**src/rtl/fx2_stream_mux.sv**
```systemverilog
// N-channel byte-stream arbiter feeding the single FX2 IN data path.
// Each grant is sent as a header byte {4'hA, chan}, the payload, then a pktend request.
module fx2_stream_mux #(
  parameter int N_CH         = 2,
  parameter int DW           = 8,
  parameter int MAX_BURST    = 510,
  parameter int IDLE_TIMEOUT = 64,
  parameter int RR_MODE      = 1
) (
  input  logic                 clk,
  input  logic                 reset,
  input  logic [N_CH*DW-1:0]   in_data,
  input  logic [N_CH-1:0]      in_rdy,
  input  logic [N_CH-1:0]      in_end,
  output logic [N_CH-1:0]      in_ack,
  output logic [7:0]           out_data,
  output logic                 out_rdy,
  output logic                 out_end,
  input  logic                 out_ack,
  output logic [3:0]           out_chan,
  output logic                 busy
);

  localparam int CW = (N_CH > 1) ? $clog2(N_CH) : 1;
  localparam logic [16:0] MAX_B = 17'(MAX_BURST);
  localparam logic [16:0] IDLE_T = 17'(IDLE_TIMEOUT);

  // state  | meaning
  // IDLE   | no grant; pick a winner when any channel requests
  // HEADER | present channel header byte for the latched grant
  // STREAM | pass granted channel bytes straight through to the FX2 writer
  // CLOSE  | request pktend, then release the grant
  typedef enum logic [1:0] {
    S_IDLE   = 2'd0,
    S_HEADER = 2'd1,
    S_STREAM = 2'd2,
    S_CLOSE  = 2'd3
  } state_t;

  state_t state, state_nxt;

  logic [CW-1:0] grant;
  logic [CW-1:0] rr_ptr;
  logic [CW-1:0] rr_next;
  logic [CW-1:0] win;
  logic          any_req;
  logic [15:0]   burst_cnt;
  logic [15:0]   idle_cnt;
  logic [16:0]   burst_inc;
  logic [16:0]   idle_inc;
  logic          burst_hit;
  logic          idle_hit;
  logic          g_rdy;
  logic          g_end;
  logic [DW-1:0] g_data;
  logic          xfer;

  // Winner search: scan from rr_ptr (round-robin) or from 0 (fixed priority).
  always_comb begin
    logic          found;
    logic [CW-1:0] cand;
    int            idx;
    win     = '0;
    found   = 1'b0;
    cand    = '0;
    idx     = 0;
    any_req = |in_rdy;
    for (int i = 0; i < N_CH; i++) begin
      idx = (RR_MODE != 0) ? int'(rr_ptr) + i : i;
      if (idx >= N_CH) idx = idx - N_CH;
      cand = CW'(idx);
      if (!found && in_rdy[cand]) begin
        found = 1'b1;
        win   = cand;
      end
    end
  end

  assign g_rdy     = in_rdy[grant];
  assign g_end     = in_end[grant];
  assign g_data    = in_data[grant*DW +: DW];
  assign xfer      = (state == S_STREAM) && g_rdy && out_ack;
  assign burst_inc = {1'b0, burst_cnt} + 17'd1;
  assign idle_inc  = {1'b0, idle_cnt} + 17'd1;
  assign burst_hit = burst_inc >= MAX_B;
  assign idle_hit  = idle_inc >= IDLE_T;
  assign rr_next   = (int'(grant) >= N_CH - 1) ? '0 : grant + 1'b1;

  always_ff @(posedge clk) begin
    if (reset) state <= S_IDLE;
    else       state <= state_nxt;
  end

  always_comb begin
    state_nxt = state;
    case (state)
      S_IDLE:   if (any_req) state_nxt = S_HEADER;
      S_HEADER: if (out_ack) state_nxt = S_STREAM;
      S_STREAM: begin
        if (xfer && (g_end || burst_hit))
          state_nxt = S_CLOSE;
        else if (!g_rdy && idle_hit)
          state_nxt = S_CLOSE;
      end
      S_CLOSE:  if (out_ack) state_nxt = S_IDLE;
      default:  state_nxt = S_IDLE;
    endcase
  end

  always_comb begin
    in_ack   = '0;
    out_data = '0;
    out_rdy  = 1'b0;
    out_end  = 1'b0;
    out_chan = 4'(grant);
    busy     = (state != S_IDLE);
    case (state)
      S_HEADER: begin
        out_rdy  = 1'b1;
        out_data = {4'hA, out_chan};
      end
      S_STREAM: begin
        out_rdy       = g_rdy;
        out_data      = g_data;
        in_ack[grant] = g_rdy && out_ack;
      end
      S_CLOSE:  out_end = 1'b1;
      default: ;
    endcase
  end

  // Grant, rr pointer and the saturating burst/idle counters.
  always_ff @(posedge clk) begin
    if (reset) begin
      grant     <= '0;
      rr_ptr    <= '0;
      burst_cnt <= '0;
      idle_cnt  <= '0;
    end else begin
      case (state)
        S_IDLE: if (any_req) grant <= win;
        S_HEADER: begin
          if (out_ack) begin
            burst_cnt <= '0;
            idle_cnt  <= '0;
          end
        end
        S_STREAM: begin
          if (xfer) begin
            burst_cnt <= burst_inc[16] ? 16'hFFFF : burst_inc[15:0];
            idle_cnt  <= '0;
          end else if (!g_rdy) begin
            idle_cnt  <= idle_inc[16] ? 16'hFFFF : idle_inc[15:0];
          end
        end
        S_CLOSE: if (out_ack && (RR_MODE != 0)) rr_ptr <= rr_next;
        default: ;
      endcase
    end
  end

endmodule

```
**config.mk**
```make
export PLATFORM = asap7
export DESIGN_NAME = fx2_stream_mux
export DESIGN_NICKNAME = d
export VERILOG_FILES = /design/src/rtl/fx2_stream_mux.sv
export SDC_FILE = /design/constraint.sdc
export NUM_CORES = 1
export LEC_CHECK = 0
export ABC_AREA = 1
export BUFFER_PORTS_ARGS = -buffer_cell BUFx2_ASAP7_75t_R
export CORE_MARGIN = 1.2
export CORE_UTILIZATION = 50
export CORNER = BC
export CTS_BUF_LIST = BUFx16f_ASAP7_75t_R
export CTS_CLUSTER_SIZE = 28
export DETAILED_ROUTE_END_ITERATION = 7
export GPL_ROUTABILITY_DRIVEN = 1
export PLACE_DENSITY_LB_ADDON = 0.12
export SYNTH_ARGS = -nofsm -noshare
export SYNTH_HDL_FRONTEND = slang
export SYNTH_SLANG_ARGS = --single-unit
export TNS_END_PERCENT = 1
```
**constraint.sdc**
```tcl
# times in ps, capacitances in fF
create_clock -name clk -period 270 [get_ports clk]
set_clock_uncertainty 10 [all_clocks]
set_input_delay 13.5 -clock clk [delete_from_list [all_inputs] [get_ports clk]]
set_output_delay 13.5 -clock clk [all_outputs]
set_load 2 [all_outputs]
```
**asap7_excerpts/config.mk**
```make
# Excerpt of asap7/config.mk
# The design's config.mk overrides what is set with ?=.
export DONT_USE_CELLS          = *x1p*_ASAP7* *xp*_ASAP7*
export DONT_USE_CELLS          += SDF* ICG*
export IO_PLACER_H             ?= M4
export IO_PLACER_V             ?= M5
export MIN_ROUTING_LAYER       ?= M2
export MIN_CLK_ROUTING_LAYER   ?= M4
export MAX_ROUTING_LAYER       ?= M7
```
**asap7_excerpts/tech.lef**
```lef
# Excerpt of asap7/lef/asap7_tech_1x_201209.lef
LAYER M1
  TYPE ROUTING ;
  DIRECTION VERTICAL ;
  PITCH 0.036 ;
  WIDTH 0.018 ;
END M1
LAYER M2
  TYPE ROUTING ;
  DIRECTION HORIZONTAL ;
  WIDTH 0.018 ;
  PITCH 0.045 0.036 ;
END M2
LAYER M3
  TYPE ROUTING ;
  DIRECTION VERTICAL ;
  PITCH 0.036 ;
  WIDTH 0.018 ;
END M3
LAYER M4
  TYPE ROUTING ;
  DIRECTION HORIZONTAL ;
  PITCH 0.048 ;
  WIDTH 0.024 ;
END M4
LAYER M5
  TYPE ROUTING ;
  DIRECTION VERTICAL ;
  PITCH 0.048 ;
  WIDTH 0.024 ;
END M5
LAYER M6
  TYPE ROUTING ;
  DIRECTION HORIZONTAL ;
  PITCH 0.064 ;
  WIDTH 0.032 ;
END M6
LAYER M7
  TYPE ROUTING ;
  DIRECTION VERTICAL ;
  PITCH 0.064 ;
  WIDTH 0.032 ;
  TYPE ROUTING ;
  DIRECTION VERTICAL ;
END M7
# Excerpt of asap7/lef/asap7sc7p5t_28_R_1x_220121a.lef
SITE asap7sc7p5t
  CLASS CORE ;
  SIZE 0.054 BY 0.270 ;
END asap7sc7p5t
```
**asap7_excerpts/setRC.tcl**
```tcl
# Excerpt of asap7/setRC.tcl
# kohm/um and fF/um, for estimates until the routed wires are extracted.
set_layer_rc -layer M2 -resistance 4.62311E-02 -capacitance 1.84542E-01
set_layer_rc -layer M3 -resistance 3.63251E-02 -capacitance 1.53955E-01
set_layer_rc -layer M4 -resistance 2.03083E-02 -capacitance 1.89434E-01
set_layer_rc -layer M5 -resistance 1.93005E-02 -capacitance 1.71593E-01
set_layer_rc -layer M6 -resistance 1.18619E-02 -capacitance 1.76146E-01
set_layer_rc -layer M7 -resistance 1.25311E-02 -capacitance 1.47030E-01
set_wire_rc -signal -resistance 3.23151E-02 -capacitance 1.73323E-01
set_wire_rc -clock -resistance 5.13971E-02 -capacitance 1.44549E-01
```
**asap7_excerpts/cells.lib**
```liberty
/* Excerpt of the cell library that the flow read, with its values unchanged. Cells: for some kinds
   of gate, the type with the most instances after synthesis of the first run. It also covers part
   of the worst setup path after layout of the first run. Delay tables are given for some arcs of
   that path, cut to the rows and columns near its slews and loads. The other tables are samples,
   cut to their first index points. Units and nominal conditions, the same in each file, are given
   once. Everything else is left out. */
/* asap7/lib/NLDM/asap7sc7p5t_AO_RVT_FF_nldm_211120.lib.gz */
library (asap7sc7p5t_AO_RVT_FF_nldm_211120) {
  delay_model : table_lookup;
  capacitive_load_unit (1,ff);
  leakage_power_unit : "1pW";
  time_unit : "1ps";
  voltage_unit : "1V";
  nom_temperature : 0;
  nom_voltage : 0.77;
  operating_conditions (PVT_0P77V_0C) {
    process : 1;
    temperature : 0;
    voltage : 0.77;
  }
  lu_table_template (delay_template_7x7_x1) {
    variable_1 : input_net_transition;
    variable_2 : total_output_net_capacitance;
  }
  cell (AO21x1_ASAP7_75t_R) {
    area : 0.08748;
    leakage_power () {
      value : 82.0151;
    }
    pin (Y) {
      direction : output;
      function : "(A1 * A2) + (B)";
    }
    pin (A1) {
      direction : input;
      capacitance : 0.620008;
    }
    pin (A2) {
      direction : input;
      capacitance : 0.634173;
    }
    pin (B) {
      direction : input;
      capacitance : 0.634463;
    }
  }
  cell (AOI21x1_ASAP7_75t_R) {
    area : 0.11664;
    pin (Y) {
      direction : output;
      function : "(!A1 * !B) + (!A2 * !B)";
      timing () {
        related_pin : "A2";
        timing_sense : negative_unate;
        timing_type : combinational;
        cell_rise (delay_template_7x7_x1) {
          index_1 ("10, 20");
          index_2 ("1.44, 2.88, 5.76");
          values ( \
            "10.6628, 14.3608, 21.6687", \
            "12.7651, 16.7629, 24.143" \
          );
        }
      }
    }
    pin (A1) {
      direction : input;
      capacitance : 1.23979;
    }
    pin (A2) {
      direction : input;
      capacitance : 1.08977;
    }
    pin (B) {
      direction : input;
      capacitance : 1.24162;
    }
  }
}
/* asap7/lib/NLDM/asap7sc7p5t_INVBUF_RVT_FF_nldm_220122.lib.gz */
library (asap7sc7p5t_INVBUF_RVT_FF_nldm_211120) {
  lu_table_template (delay_template_7x7_x1) {
    variable_1 : input_net_transition;
    variable_2 : total_output_net_capacitance;
  }
  cell (INVx1_ASAP7_75t_R) {
    area : 0.04374;
    leakage_power () {
      value : 32.6162;
    }
    pin (Y) {
      direction : output;
      function : "!A";
    }
    pin (A) {
      direction : input;
      capacitance : 0.683716;
    }
  }
  cell (INVx3_ASAP7_75t_R) {
    area : 0.0729;
    pin (Y) {
      direction : output;
      function : "!A";
      timing () {
        related_pin : "A";
        timing_sense : negative_unate;
        timing_type : combinational;
        cell_fall (delay_template_7x7_x1) {
          index_1 ("20, 40");
          index_2 ("2.88, 5.76");
          values ( \
            "8.23703, 11.5694", \
            "10.3766, 14.8628" \
          );
        }
      }
    }
    pin (A) {
      direction : input;
      capacitance : 1.95945;
    }
  }
}
/* asap7/lib/NLDM/asap7sc7p5t_OA_RVT_FF_nldm_211120.lib.gz */
library (asap7sc7p5t_OA_RVT_FF_nldm_211120) {
  lu_table_template (delay_template_7x7_x1) {
    variable_1 : input_net_transition;
    variable_2 : total_output_net_capacitance;
  }
  cell (OAI21x1_ASAP7_75t_R) {
    area : 0.11664;
    pin (Y) {
      direction : output;
      function : "(!A1 * !A2) + (!B)";
      timing () {
        related_pin : "A2";
        timing_sense : negative_unate;
        timing_type : combinational;
        cell_fall (delay_template_7x7_x1) {
          index_1 ("10, 20, 40, 80");
          index_2 ("1.44, 2.88, 5.76");
          values ( \
            "8.62288, 11.5487, 17.3292", \
            "10.1542, 13.3661, 19.3591", \
            "12.3779, 16.1787, 22.8269", \
            "15.118, 19.957, 28.0669" \
          );
        }
      }
    }
    pin (A1) {
      direction : input;
      capacitance : 1.23921;
    }
    pin (A2) {
      direction : input;
      capacitance : 1.07892;
    }
    pin (B) {
      direction : input;
      capacitance : 1.37889;
    }
  }
}
/* asap7/lib/NLDM/asap7sc7p5t_SIMPLE_RVT_FF_nldm_211120.lib.gz */
library (asap7sc7p5t_SIMPLE_RVT_FF_nldm_250407) {
  lu_table_template (delay_template_7x7) {
    variable_1 : input_net_transition;
    variable_2 : total_output_net_capacitance;
  }
  power_lut_template (power_template_7x7) {
    variable_1 : input_transition_time;
    variable_2 : total_output_net_capacitance;
  }
  cell (NAND2x1_ASAP7_75t_R) {
    area : 0.08748;
    cell_leakage_power : 73.0228;
    leakage_power () {
      value : 73.0228;
    }
    pin (Y) {
      direction : output;
      function : "(!A) + (!B)";
      internal_power () {
        related_pin : "B";
        rise_power (power_template_7x7) {
          index_1 ("5, 10, 20");
          index_2 ("0.72, 1.44");
          values ( \
            "0.258992, 0.283162", \
            "0.236216, 0.257186", \
            "0.228164, 0.240709" \
          );
        }
      }
    }
    pin (A) {
      direction : input;
      capacitance : 1.07898;
    }
    pin (B) {
      direction : input;
      capacitance : 1.08055;
    }
  }
  cell (NAND2x2_ASAP7_75t_R) {
    area : 0.1458;
    pin (Y) {
      direction : output;
      function : "(!A) + (!B)";
      timing () {
        related_pin : "B";
        timing_sense : negative_unate;
        timing_type : combinational;
        cell_rise (delay_template_7x7) {
          index_1 ("20, 40");
          index_2 ("1.44, 2.88");
          values ( \
            "10.1703, 12.9648", \
            "13.4707, 17.103" \
          );
        }
      }
    }
    pin (A) {
      direction : input;
      capacitance : 2.09909;
    }
    pin (B) {
      direction : input;
      capacitance : 2.22176;
    }
  }
  cell (NOR2x1_ASAP7_75t_R) {
    area : 0.08748;
    cell_leakage_power : 45.8729;
    leakage_power () {
      value : 45.8729;
    }
    pin (Y) {
      direction : output;
      function : "(!A * !B)";
      timing () {
        related_pin : "A";
        timing_sense : negative_unate;
        timing_type : combinational;
        cell_fall (delay_template_7x7) {
          index_1 ("5, 10, 20, 40");
          index_2 ("0.72, 1.44");
          values ( \
            "6.96654, 8.75091", \
            "8.47459, 10.2766", \
            "10.7685, 13.0528", \
            "13.8616, 16.8677" \
          );
        }
      }
    }
    pin (A) {
      direction : input;
      capacitance : 1.08944;
    }
    pin (B) {
      direction : input;
      capacitance : 1.10419;
    }
  }
  cell (NOR2x2_ASAP7_75t_R) {
    area : 0.1458;
    pin (Y) {
      direction : output;
      function : "(!A * !B)";
      timing () {
        related_pin : "A";
        timing_sense : negative_unate;
        timing_type : combinational;
        cell_fall (delay_template_7x7) {
          index_1 ("10, 20, 40, 80");
          index_2 ("5.76, 11.52");
          values ( \
            "13.7471, 20.5541", \
            "16.8879, 23.7455", \
            "21.8272, 29.9906", \
            "28.4557, 39.1611" \
          );
        }
      }
    }
    pin (A) {
      direction : input;
      capacitance : 2.10831;
    }
    pin (B) {
      direction : input;
      capacitance : 2.22658;
    }
  }
}
/* asap7/lib/NLDM/asap7sc7p5t_SEQ_RVT_FF_nldm_220123.lib */
library (asap7sc7p5t_SEQ_RVT_FF_nldm_220123) {
  lu_table_template (delay_template_7x7) {
    variable_1 : input_net_transition;
    variable_2 : total_output_net_capacitance;
  }
  cell (DFFHQNx1_ASAP7_75t_R) {
    area : 0.2916;
    pin (QN) {
      direction : output;
      function : "IQN";
      timing () {
        related_pin : "CLK";
        timing_sense : non_unate;
        timing_type : rising_edge;
        cell_rise (delay_template_7x7) {
          index_1 ("5, 10");
          index_2 ("2.88, 5.76");
          values ( \
            "42.5329, 51.6495", \
            "44.0722, 53.2093" \
          );
        }
      }
    }
    pin (CLK) {
      direction : input;
      capacitance : 0.52201;
    }
    pin (D) {
      direction : input;
      capacitance : 0.62135;
    }
    ff (IQN,IQNN) {
      clocked_on : "CLK";
      next_state : "!D";
    }
  }
}
```
## Cells and area after synthesis of the first run, for the excerpt's cell types

Instances and area:

| cell | count | total area (sq um) |
|---|---|---|
| NAND2x1 | 53 | 4.636 |
| AO21x1 | 45 | 3.937 |
| NOR2x1 | 41 | 3.587 |
| INVx1 | 38 | 1.662 |
| DFFHQNx1 | 36 | 10.498 |
| AOI21x1 | 23 | 2.683 |
| NOR2x2 | 10 | 1.458 |
| OAI21x1 | 10 | 1.166 |
| NAND2x2 | 7 | 1.021 |
| INVx3 | 2 | 0.146 |
| types not in the excerpt (18) | 103 | 10.935 |
| total | 368 | 41.728 |

## Worst setup path after layout of the first run, arc by arc

With extracted wires. A load is pins plus wire; the timer also models wire resistance, so a delay can differ from the table's value at that load.

- Kind: register to register
- Clock arrival at the launching flip-flop: 31.6 ps

Arcs:

| cell | arc | edge in and out | wire delay to the input (ps) | slew at the input (ps) | output load (fF) | arc delay (ps) |
|---|---|---|---|---|---|---|
| DFFHQNx1 | CLK->QN | rise->rise | 0.0 | 8.9 | 5.27 | 51.1 |
| NOR2x2 | A->Y | rise->fall | 0.3 | 40.5 | 11.15 | 28.8 |
| NAND2x2 | B->Y | fall->rise | 1.2 | 39.4 | 2.18 | 15.2 |
| NOR2x2 | A->Y | rise->fall | 0.2 | 17.1 | 6.13 | 16.2 |
| NAND3x1 | A->Y | fall->rise | 0.7 | 21.5 | 3.84 | 21.2 |
| INVx3 | A->Y | rise->fall | 0.3 | 32.5 | 5.04 | 12.5 |
| NOR2x2 | A->Y | fall->rise | 0.3 | 16.5 | 1.94 | 9.8 |
| NOR2x1 | A->Y | rise->fall | 0.2 | 12.4 | 1.39 | 10.7 |
| NAND2x1 | B->Y | fall->rise | 0.2 | 12.2 | 1.45 | 10.5 |
| OAI21x1 | A1->Y | rise->fall | 0.2 | 14.6 | 1.40 | 8.6 |
| AOI21x1 | A2->Y | fall->rise | 0.1 | 11.6 | 3.43 | 16.1 |
| OAI21x1 | A2->Y | rise->fall | 0.2 | 25.4 | 2.25 | 12.6 |
| NOR2x2 | B->Y | fall->rise | 0.1 | 27.5 | 0.76 | 8.7 |

- Arrival: 257.6 ps
- Required time: 281.1 ps
- Setup slack: 23.5 ps

==> results of run 1 <==
-- critical path: stages (launching register included) --
cell and delay (ps):
DFFHQNx1 51, NOR2x2 29, NAND2x2 15, NOR2x2 16, NAND3x1 21, INVx3 12, NOR2x2 10, NOR2x1 11
NAND2x1 11, OAI21x1 9, AOI21x1 16, OAI21x1 13, NOR2x2 9
-- final cells by class --
type | instances | area share
inverter | 41 | 0.03895
multi-input combinational | 273 | 0.5858
tap | 66 | 0.04017
clock inverter | 3 | 0.003652
sequential | 36 | 0.2191
clock buffer | 5 | 0.03348
timing repair buffer | 48 | 0.07608
tie | 3 | 0.002739
-- cells in the mapped netlist, drive strengths merged --
library cell	number	area, sq um
INV	41	1.866
BUF	17	1.254
NOR2	51	5.045
XNOR2	1	0.1604
OA211	2	0.2333
OAI21	10	1.166
OA21	30	3.062
AND2	24	2.158
NAND3	8	1.414
TIELO	1	0.04374
AO21	45	3.937
XOR2	9	1.458
NAND2	60	5.657
DFFHQN	36	10.50
NOR3	2	0.3208
AND4	2	0.2041
AOI21	23	2.683
AND3	3	0.2624
AO22	1	0.1312
OR2	2	0.1750
-- metal layers --
metal / part of all wire / track usage
M2: 0.42 / 0.1724
M3: 0.45 / 0.1358
M4: 0.092 / 0.02440
M5: 0.039 / 0.02364
M6: 0 / 0
M7: 0 / 0
-- kinds of logic after synthesis --
family / synth area share
DFF: 0.2516
xor gates and xnor gates: 0.03878
AOI/OAI and AO/OA: 0.2687
buffers and inverters: 0.07477
and+or+nand+nor: 0.3651
other: 0.001048
-- power by group through the flow --
stage	clock [uW]	combinational (uW)	sequential (uW)
2_1_floorplan	0	221	237
3_3_place_gp	0	279	234
3_5_place_dp	0	280	235
4_1_cts	266	281	230
5_1_grt	272	293	230
6_report	263	278	230
-- state kept, by name (all words and copies together) (netlist names) --
name and count:
burst_cnt 16, idle_cnt 16, state 2, grant 1
rr_ptr 1
-- stage by stage --
stage	std cells	hold slack (ps)
3_3_place_gp	465	27.19
2_1_floorplan	370	12.89
5_1_grt	475	2.388
4_1_cts	475	1.322
3_5_place_dp	465	27.13
6_report	475	2.403
-- path summary, 6_finish.rpt --
check	start	endpoint	cells after the start	slack, ps
min reg2reg	idle_cnt[15]$_SDFFE_PP0P_	idle_cnt[15]$_SDFFE_PP0P_	2	39
min	in_rdy[1]	grant$_SDFFE_PP0P_	4	2
max	burst_cnt[0]$_SDFFE_PP0P_	state[1]$_SDFFE_PP0P_	12	23
max reg2reg	burst_cnt[0]$_SDFFE_PP0P_	state[1]$_SDFFE_PP0P_	12	23
==> impl_metrics.ini, run 1 <==
[outcome]
status = finished, final reports clean

[floorplanning]
die_x_um = 11.54
row_count = 33
boundaryPins = 40
dieArea_sq_um = 133.1
start_util = 0.5162
die_h_um = 11.54
fp.coreArea_sq_um = 80.83

[sta]
fin_crit_ps = 246.5
setup_slack_ps = 23.49
fin_setup_tns_ps = 0
hold_viol = 0
relSlewSlack = 0.7529
setup_violations = 0
worst_pin_slew_ps = 79.06
max_freq_mhz = 4057
fin_crit_sh = 0.9130
rsz0062_at_grt = false
drv_slew = 0

[final_layout]
seqCellArea_sq_um = 10.50
final_cell_mix = NAND2x1, AO21x1, NOR2x1
multiInputGateArea_sq_um = 28.07
post-route-util = 0.5927
antenna_cells = 0
syn_to_final_growth_pct = 14.81
final_common_cell = NAND2x1
final_layout_size_suffix_gt1_frac = 0.3496
fin_nets = 431
final_area_sq_um = 47.91
fillers = 425

[logic_synthesis]
yosysSeqAreaShare = 0.2516
synth_warnings = 1
ys_ff_latch = 36
syn_area_per_cell_sq_um = 0.1134
synth.cell_area_sq_um = 41.73
synth_cells = 368
synth_cell_type_count = 28

[clock_tree]
cts_buffer_depth = 2
cts_tree = done
cts_sinks = 36
insertion_delay_ps = 32
cts_root_buf = BUFx16f
cts_setup_buffers = 0
clk_pin_slew_ps = 9
cts_buffers = 5
cts_resized = 0
cts_hold_buf = 2
htree_levels = 2

[drt]
antenna_left = 0
wl_m4_um = 71
wl_m2_um = 322
vias = 2990
vias_per_cell = 6.295
wirelength_um = 770
wl_per_cell_um = 1.621
drc = 0
wl_m3_um = 345
drt-pass1-iter-count = 2
drt_iter0_markers = 45

[global_routing]
grt_max_degree = 15
grt_use_total = 0.07294
grt_pass1_vias = 2818
grt_pass1_wl_um = 1284
overflow = 0

[worst_hold_path]
hp-class = input port to flop

[power]
power_uw = 770.7
swShare = 0.3383
ir_drop_mv = 5.791
power_frac_comb = 0.361
p_leak_uw = 0.03161
seq_power_share = 0.298
p_per_area_nw_per_um2 = 16090
p_sw_uw = 260.7
pwr-share-clk = 0.341
p_int_uw = 510.0

[worst_setup_path]
worstPathMaxFanout = 7
end_kind = flop
critical_path_class = flop to flop
critical_path_required_ps = 281
arrival_ps = 258
start_kind = flop

[place]
io_buffers = 36
gp_congestion = 0.5729
post-place-ws_ps = 22.31
place_hpwl_um = 580.2
placed_area_sq_um = 45.99

[run]
cap_viol_max_count = 0
No activity file was read; power rests on OpenSTA's default activity.
==> run 2, diff against run 1 <==
--- a/config.mk
+++ b/config.mk
@@ -8,13 +8,14 @@
 export ABC_AREA = 1
 export BUFFER_PORTS_ARGS = -buffer_cell BUFx2_ASAP7_75t_R
 export CORE_MARGIN = 1.2
-export CORE_UTILIZATION = 50
+export CORE_UTILIZATION = 30
 export CORNER = BC
 export CTS_BUF_LIST = BUFx16f_ASAP7_75t_R
 export CTS_CLUSTER_SIZE = 28
 export DETAILED_ROUTE_END_ITERATION = 7
 export GPL_ROUTABILITY_DRIVEN = 1
 export PLACE_DENSITY_LB_ADDON = 0.12
+export SKIP_LAST_GASP = 1
 export SYNTH_ARGS = -nofsm -noshare
 export SYNTH_HDL_FRONTEND = slang
 export SYNTH_SLANG_ARGS = --single-unit
==> run 2 against run 1 <==
  * Cell count grew 4.4%
  * Highest routed layer unchanged
  * Combinational power shrank 1%
  * Via count shrank 3.4%
  * Critical endpoint unchanged
  * Power shrank 0.42%
  * Die area grew 51%
  * Global-route usage shrank 1.9 points
  * Largest power group unchanged
  * Clock power is essentially flat
==> impl_metrics.ini, run 2 (synthesized netlist as in run 1, its figures left out) <==
[worst_hold_path]
hp-start = in_rdy[1]
hold_end = grant$_SDFFE_PP0P_
hp-class = input port to flop
holdPathStages = 4

[global_routing]
grt_max_degree = 18
overflow = 0
grt_use_total = 0.05409
grt_pass1_vias = 2861
grt_pass1_wl_um = 1368

[sta]
setup_slack_ps = 22.98
rsz0062_at_grt = false
max_freq_mhz = 4048
holdWs_ps = 3.670
setup_violations = 0
drv_slew = 0
fin_crit_ps = 247.0
worst_pin_slew_ps = 98.83
relSlewSlack = 0.6912
hold_viol = 0
fin_setup_tns_ps = 0
fin_crit_sh = 0.9149

[drt]
drc = 0
wl_per_cell_um = 1.688
drt-pass1-iter-count = 2
vias = 2889
drt_iter0_markers = 32
wirelength_um = 837
antenna_left = 0
vias_per_cell = 5.825

[floorplanning]
boundaryPins = 40
dieArea_sq_um = 201.4
fp.coreArea_sq_um = 136.0
die_h_um = 14.19
start_util = 0.3067
die_x_um = 14.19
row_count = 43

[worst_setup_path]
reg2reg_depth = 10
rrSetupSlack_ps = 23
timing.rr.end = state[1]$_SDFFE_PP0P_
critical_path_required_ps = 282
reg2reg_from = burst_cnt[0]$_SDFFE_PP0P_
arrival_ps = 259
worstPathMaxFanout = 7
critical_path_class = flop to flop
start_kind = flop
end_kind = flop

[clock_tree]
cts_resized = 0
cts_sinks = 36
htree_levels = 2
cts_tree = done
cts_buffers = 5
insertion_delay_ps = 32
cts_buffer_depth = 2
clk_pin_slew_ps = 8
cts_root_buf = BUFx16f

[final_layout]
final_layout_size_suffix_gt1_frac = 0.3537
final_cell_mix = NAND2x1, AO21x1, NOR2x1
antenna_cells = 0
final_area_sq_um = 48.62
reg_top3 = burst_cnt (16), idle_cnt (16), state (2)
syn_to_final_growth_pct = 16.53
final_common_cell = NAND2x1
fin_nets = 433

[place]
place_hpwl_um = 641.7
gp_congestion = 0.5166
io_buffers = 36
placed_area_sq_um = 46.83
post-place-ws_ps = 19.63

[run]
cap_viol_max_count = 0

[power]
seq_power_share = 0.303
ir_drop_mv = 4.463
power_frac_comb = 0.358
p_per_area_nw_per_um2 = 15780
p_sw_uw = 260.2
pwr-share-clk = 0.339
p_int_uw = 507.3
swShare = 0.3390
p_leak_uw = 0.03194

[outcome]
status = finished, final reports clean
==> run 2: changes by cell type in the layout (fill, tap and decap cells not counted) <==
| cell | delta |
|---|---|
| INVx1 | -1 |
| INVx2 | +1 |
| BUFx3 | +3 |
| BUFx2 | -1 |
| INVx3 | -1 |
==> run 2: repair_timing <==
| action | in CTS | in global routing |
|---|---|---|
| hold buffers | 1 | 0 |
| setup buffers | 0 | 0 |
| endpoints found under the hold margin | 1 | 0 |
==> run 2: area by class of cell <==
type	count	area, sq um
Clock inverter	2	0.1166
Timing Repair Buffer	50	3.835
Tie cell	3	0.1312
Sequential cell	36	10.50
Tap cell	86	2.508
Fill cell	687	87.42
Inverter	41	1.866
Clock buffer	5	1.604
Multi-Input combinational cell	273	28.07
==> run 2: per-stage QoR <==
stage	power, uW	utilization	instances
after floorplan	458.1	-	370
after global placement	516.8	0.3442	488
after detailed placement	516.2	0.3442	488
after CTS	778.8	0.3574	496
after global routing	796.1	0.3574	496
final	767.5	0.3574	496
==> run 2: critical path, stage by stage (launching register included) <==
cell and delay (ps):
DFFHQNx1 51, NOR2x2 29, NAND3x2 26, NOR2x1 20
XOR2x2 30, AOI21x1 8, NAND2x1 13, OAI21x1 9
AOI21x1 16, OAI21x1 13, NOR2x2 9
==> run 2: power groups by stage <==
stage	clock network, uW	registers (uW)	logic, uW
2_1_floorplan	0	237	221
3_3_place_gp	0	238	279
3_5_place_dp	0	238	279
4_1_cts	266	233	280
5_1_grt	271	234	291
6_report	260	233	274
==> run 2: per-layer routing <==
layer  global-route usage  vias up  wire [um]
M4                0.01837       39         34
M1                      -     1253          -
M3                 0.1045       74        390
M2                 0.1241     1523        373
M6                      0        0          0
M7                      0        -          0
M5                0.01670        0         39
==> run 2: worst max path at each step <==
| stage | from | endpoint | slack, ps | depth (start not counted) |
|---|---|---|---|---|
| 3_3_place_gp | burst_cnt[0]$_SDFFE_PP0P_ | state[1]$_SDFFE_PP0P_ | 20 | 10 |
| 5_1_grt | burst_cnt[0]$_SDFFE_PP0P_ | state[1]$_SDFFE_PP0P_ | 13 | 12 |
| 4_1_cts | burst_cnt[0]$_SDFFE_PP0P_ | state[1]$_SDFFE_PP0P_ | 22 | 10 |
| 6_report | burst_cnt[0]$_SDFFE_PP0P_ | state[1]$_SDFFE_PP0P_ | 23 | 10 |
| 3_5_place_dp | burst_cnt[0]$_SDFFE_PP0P_ | state[1]$_SDFFE_PP0P_ | 20 | 10 |
| 2_1_floorplan | idle_cnt[0]$_SDFFE_PP0P_ | state[1]$_SDFFE_PP0P_ | 33 | 11 |
==> run 3, diff against run 2 <==
--- a/config.mk
+++ b/config.mk
@@ -15,6 +15,7 @@
 export DETAILED_ROUTE_END_ITERATION = 7
 export GPL_ROUTABILITY_DRIVEN = 1
 export PLACE_DENSITY_LB_ADDON = 0.12
+export SETUP_SLACK_MARGIN = 40.0
 export SKIP_LAST_GASP = 1
 export SYNTH_ARGS = -nofsm -noshare
 export SYNTH_HDL_FRONTEND = slang
==> run 3 against run 2 <==
  * Core utilization increased by 1.6 points
  * Hold slack lost 0.99 ps
  * Critical path depth grew 1
  * Power grew 0.88%
  * Sequential share of layout area decreased by 0.73 points
  * Global-route usage rose by 0.21 points
  * Clock power grew 2%
  * Non-clock buffer count up 19
==> impl_metrics.ini, run 3 (synthesized netlist as in run 1, its figures left out) <==
[outcome]
status = finished, final reports clean

[final_layout]
syn_to_final_growth_pct = 21.63
final_layout_size_suffix_gt1_frac = 0.4047
fin_nets = 452
reg_top3 = burst_cnt (16), idle_cnt (16), state (2)
final_common_cell = NAND2x1
final_cell_mix = NAND2x1, AO21x1, NOR2x1
antenna_cells = 0
fillers = 684
multiInputGateArea_sq_um = 28.31
seqCellArea_sq_um = 10.59

[floorplanning]
row_count = 43
die_x_um = 14.19
start_util = 0.3067
boundaryPins = 40
fp.coreArea_sq_um = 136.0
dieArea_sq_um = 201.4
die_h_um = 14.19

[worst_setup_path]
rrSetupSlack_ps = 39
arrival_ps = 242
worstPathMaxFanout = 5
start_kind = flop
critical_path_required_ps = 281
end_kind = flop
critical_path_class = flop to flop

[sta]
max_freq_mhz = 4335
hold_viol = 0
drv_slew = 0
rsz0062_at_grt = true
worst_pin_slew_ps = 93.23
fin_crit_sh = 0.8544
setup_violations = 0
holdWs_ps = 2.675
relSlewSlack = 0.7087
fin_setup_tns_ps = 0
fin_crit_ps = 230.7

[worst_hold_path]
hp-class = input port to flop

[clock_tree]
cts_tree = done
cts_buffer_depth = 2
cts_sinks = 36
clk_pin_slew_ps = 9
cts_buffers = 5
insertion_delay_ps = 33
cts_root_buf = BUFx16f
htree_levels = 2

[drt]
wl_per_cell_um = 1.676
wl_m4_um = 35
antenna_left = 0
wl_m3_um = 404
drt-pass1-iter-count = 4
vias = 3067
drc = 0
vias_per_cell = 5.944
top_layer = M5
drt_iter0_markers = 37
wirelength_um = 865
wl_m2_um = 377

[power]
p_per_area_nw_per_um2 = 15260
ir_drop_mv = 4.558
p_leak_uw = 0.03524
power_uw = 774.3

[global_routing]
grt_pass1_vias = 2893
grt_use_total = 0.05615
grt_max_degree = 17
grt_pass1_wl_um = 1399
overflow = 0

[place]
gp_congestion = 0.4999
io_buffers = 36
place_hpwl_um = 647.6

[run]
cap_viol_max_count = 0
-- run 3: cell types whose count changed in the layout (fill, tap and decap cells not counted) --
cell | before | now
NOR2x2 | 10 | 11
NAND2x1 | 53 | 52
DFFHQNx2 | 0 | 6
DFFHQNx1 | 36 | 30
NOR2x1 | 41 | 40
BUFx6f | 0 | 1
NAND3x2 | 1 | 2
NAND3x1 | 7 | 6
NAND2x2 | 7 | 8
BUFx3 | 13 | 31
INVx3 | 2 | 3
-- run 3: cell type report --
type / count / area share
Clock inverter: 3 / 0.003735
Tie cell: 3 / 0.002585
Clock buffer: 5 / 0.03160
Sequential cell: 36 / 0.2086
Multi-Input combinational cell: 273 / 0.5579
Inverter: 41 / 0.03677
Tap cell: 86 / 0.04941
Timing Repair Buffer: 69 / 0.1095
-- run 3: where the power goes --
group | total (uW) | internal [uW] | switching (uW)
combinational | 277 | 118 | 159
sequential | 233 | 220 | 13.0
clock | 264 | 172 | 92.0
-- run 3: path summary, 6_finish.rpt --
kind	endpoint	from	cells after the start
max reg2reg	state[1]$_SDFFE_PP0P_	idle_cnt[0]$_SDFFE_PP0P_	11
min	grant$_SDFFE_PP0P_	in_rdy[1]	4
min reg2reg	idle_cnt[15]$_SDFFE_PP0P_	idle_cnt[15]$_SDFFE_PP0P_	2
max	state[1]$_SDFFE_PP0P_	idle_cnt[0]$_SDFFE_PP0P_	11
-- run 3: repair_timing --
| action | CTS | global route |
|---|---|---|
| setup endpoints to repair | 3 | 7 |
| cloned | 0 | 0 |
| setup buffers | 15 | 7 |
| pin swaps | 14 | 3 |
| resized for setup | 5 | 0 |
| hold endpoints to repair | 1 | 0 |
| hold buffers | 1 | 0 |
-- run 3: worst max-delay path, cell delays in order (launching register included) --
cell and delay, ps:
DFFHQNx2 49, NOR2x2 20, NAND2x2 15, NOR2x2 17
NAND2x1 12, XOR2x2 27, AOI21x1 8, NAND2x1 13
OAI21x1 8, AOI21x1 16, OAI21x1 12, NOR2x2 9
-- run 3: metal layers --
metal,up-vias,global-route usage
M1,1290,-
M6,0,0
M5,0,0.02401
M3,87,0.1044
M2,1646,0.1281
M4,44,0.01877
M7,-,0
-- run 3: metrics by stage --
step	std cells	util	instance area, sq um	worst slack (ps)
2_1_floorplan	370	-	41.87	39.45
3_3_place_gp	485	0.3427	46.63	28.36
3_5_place_dp	485	0.3427	46.63	25.87
4_1_cts	509	0.3686	50.14	37.56
5_1_grt	516	0.3731	50.75	30.64
6_report	516	0.3731	50.75	39.31
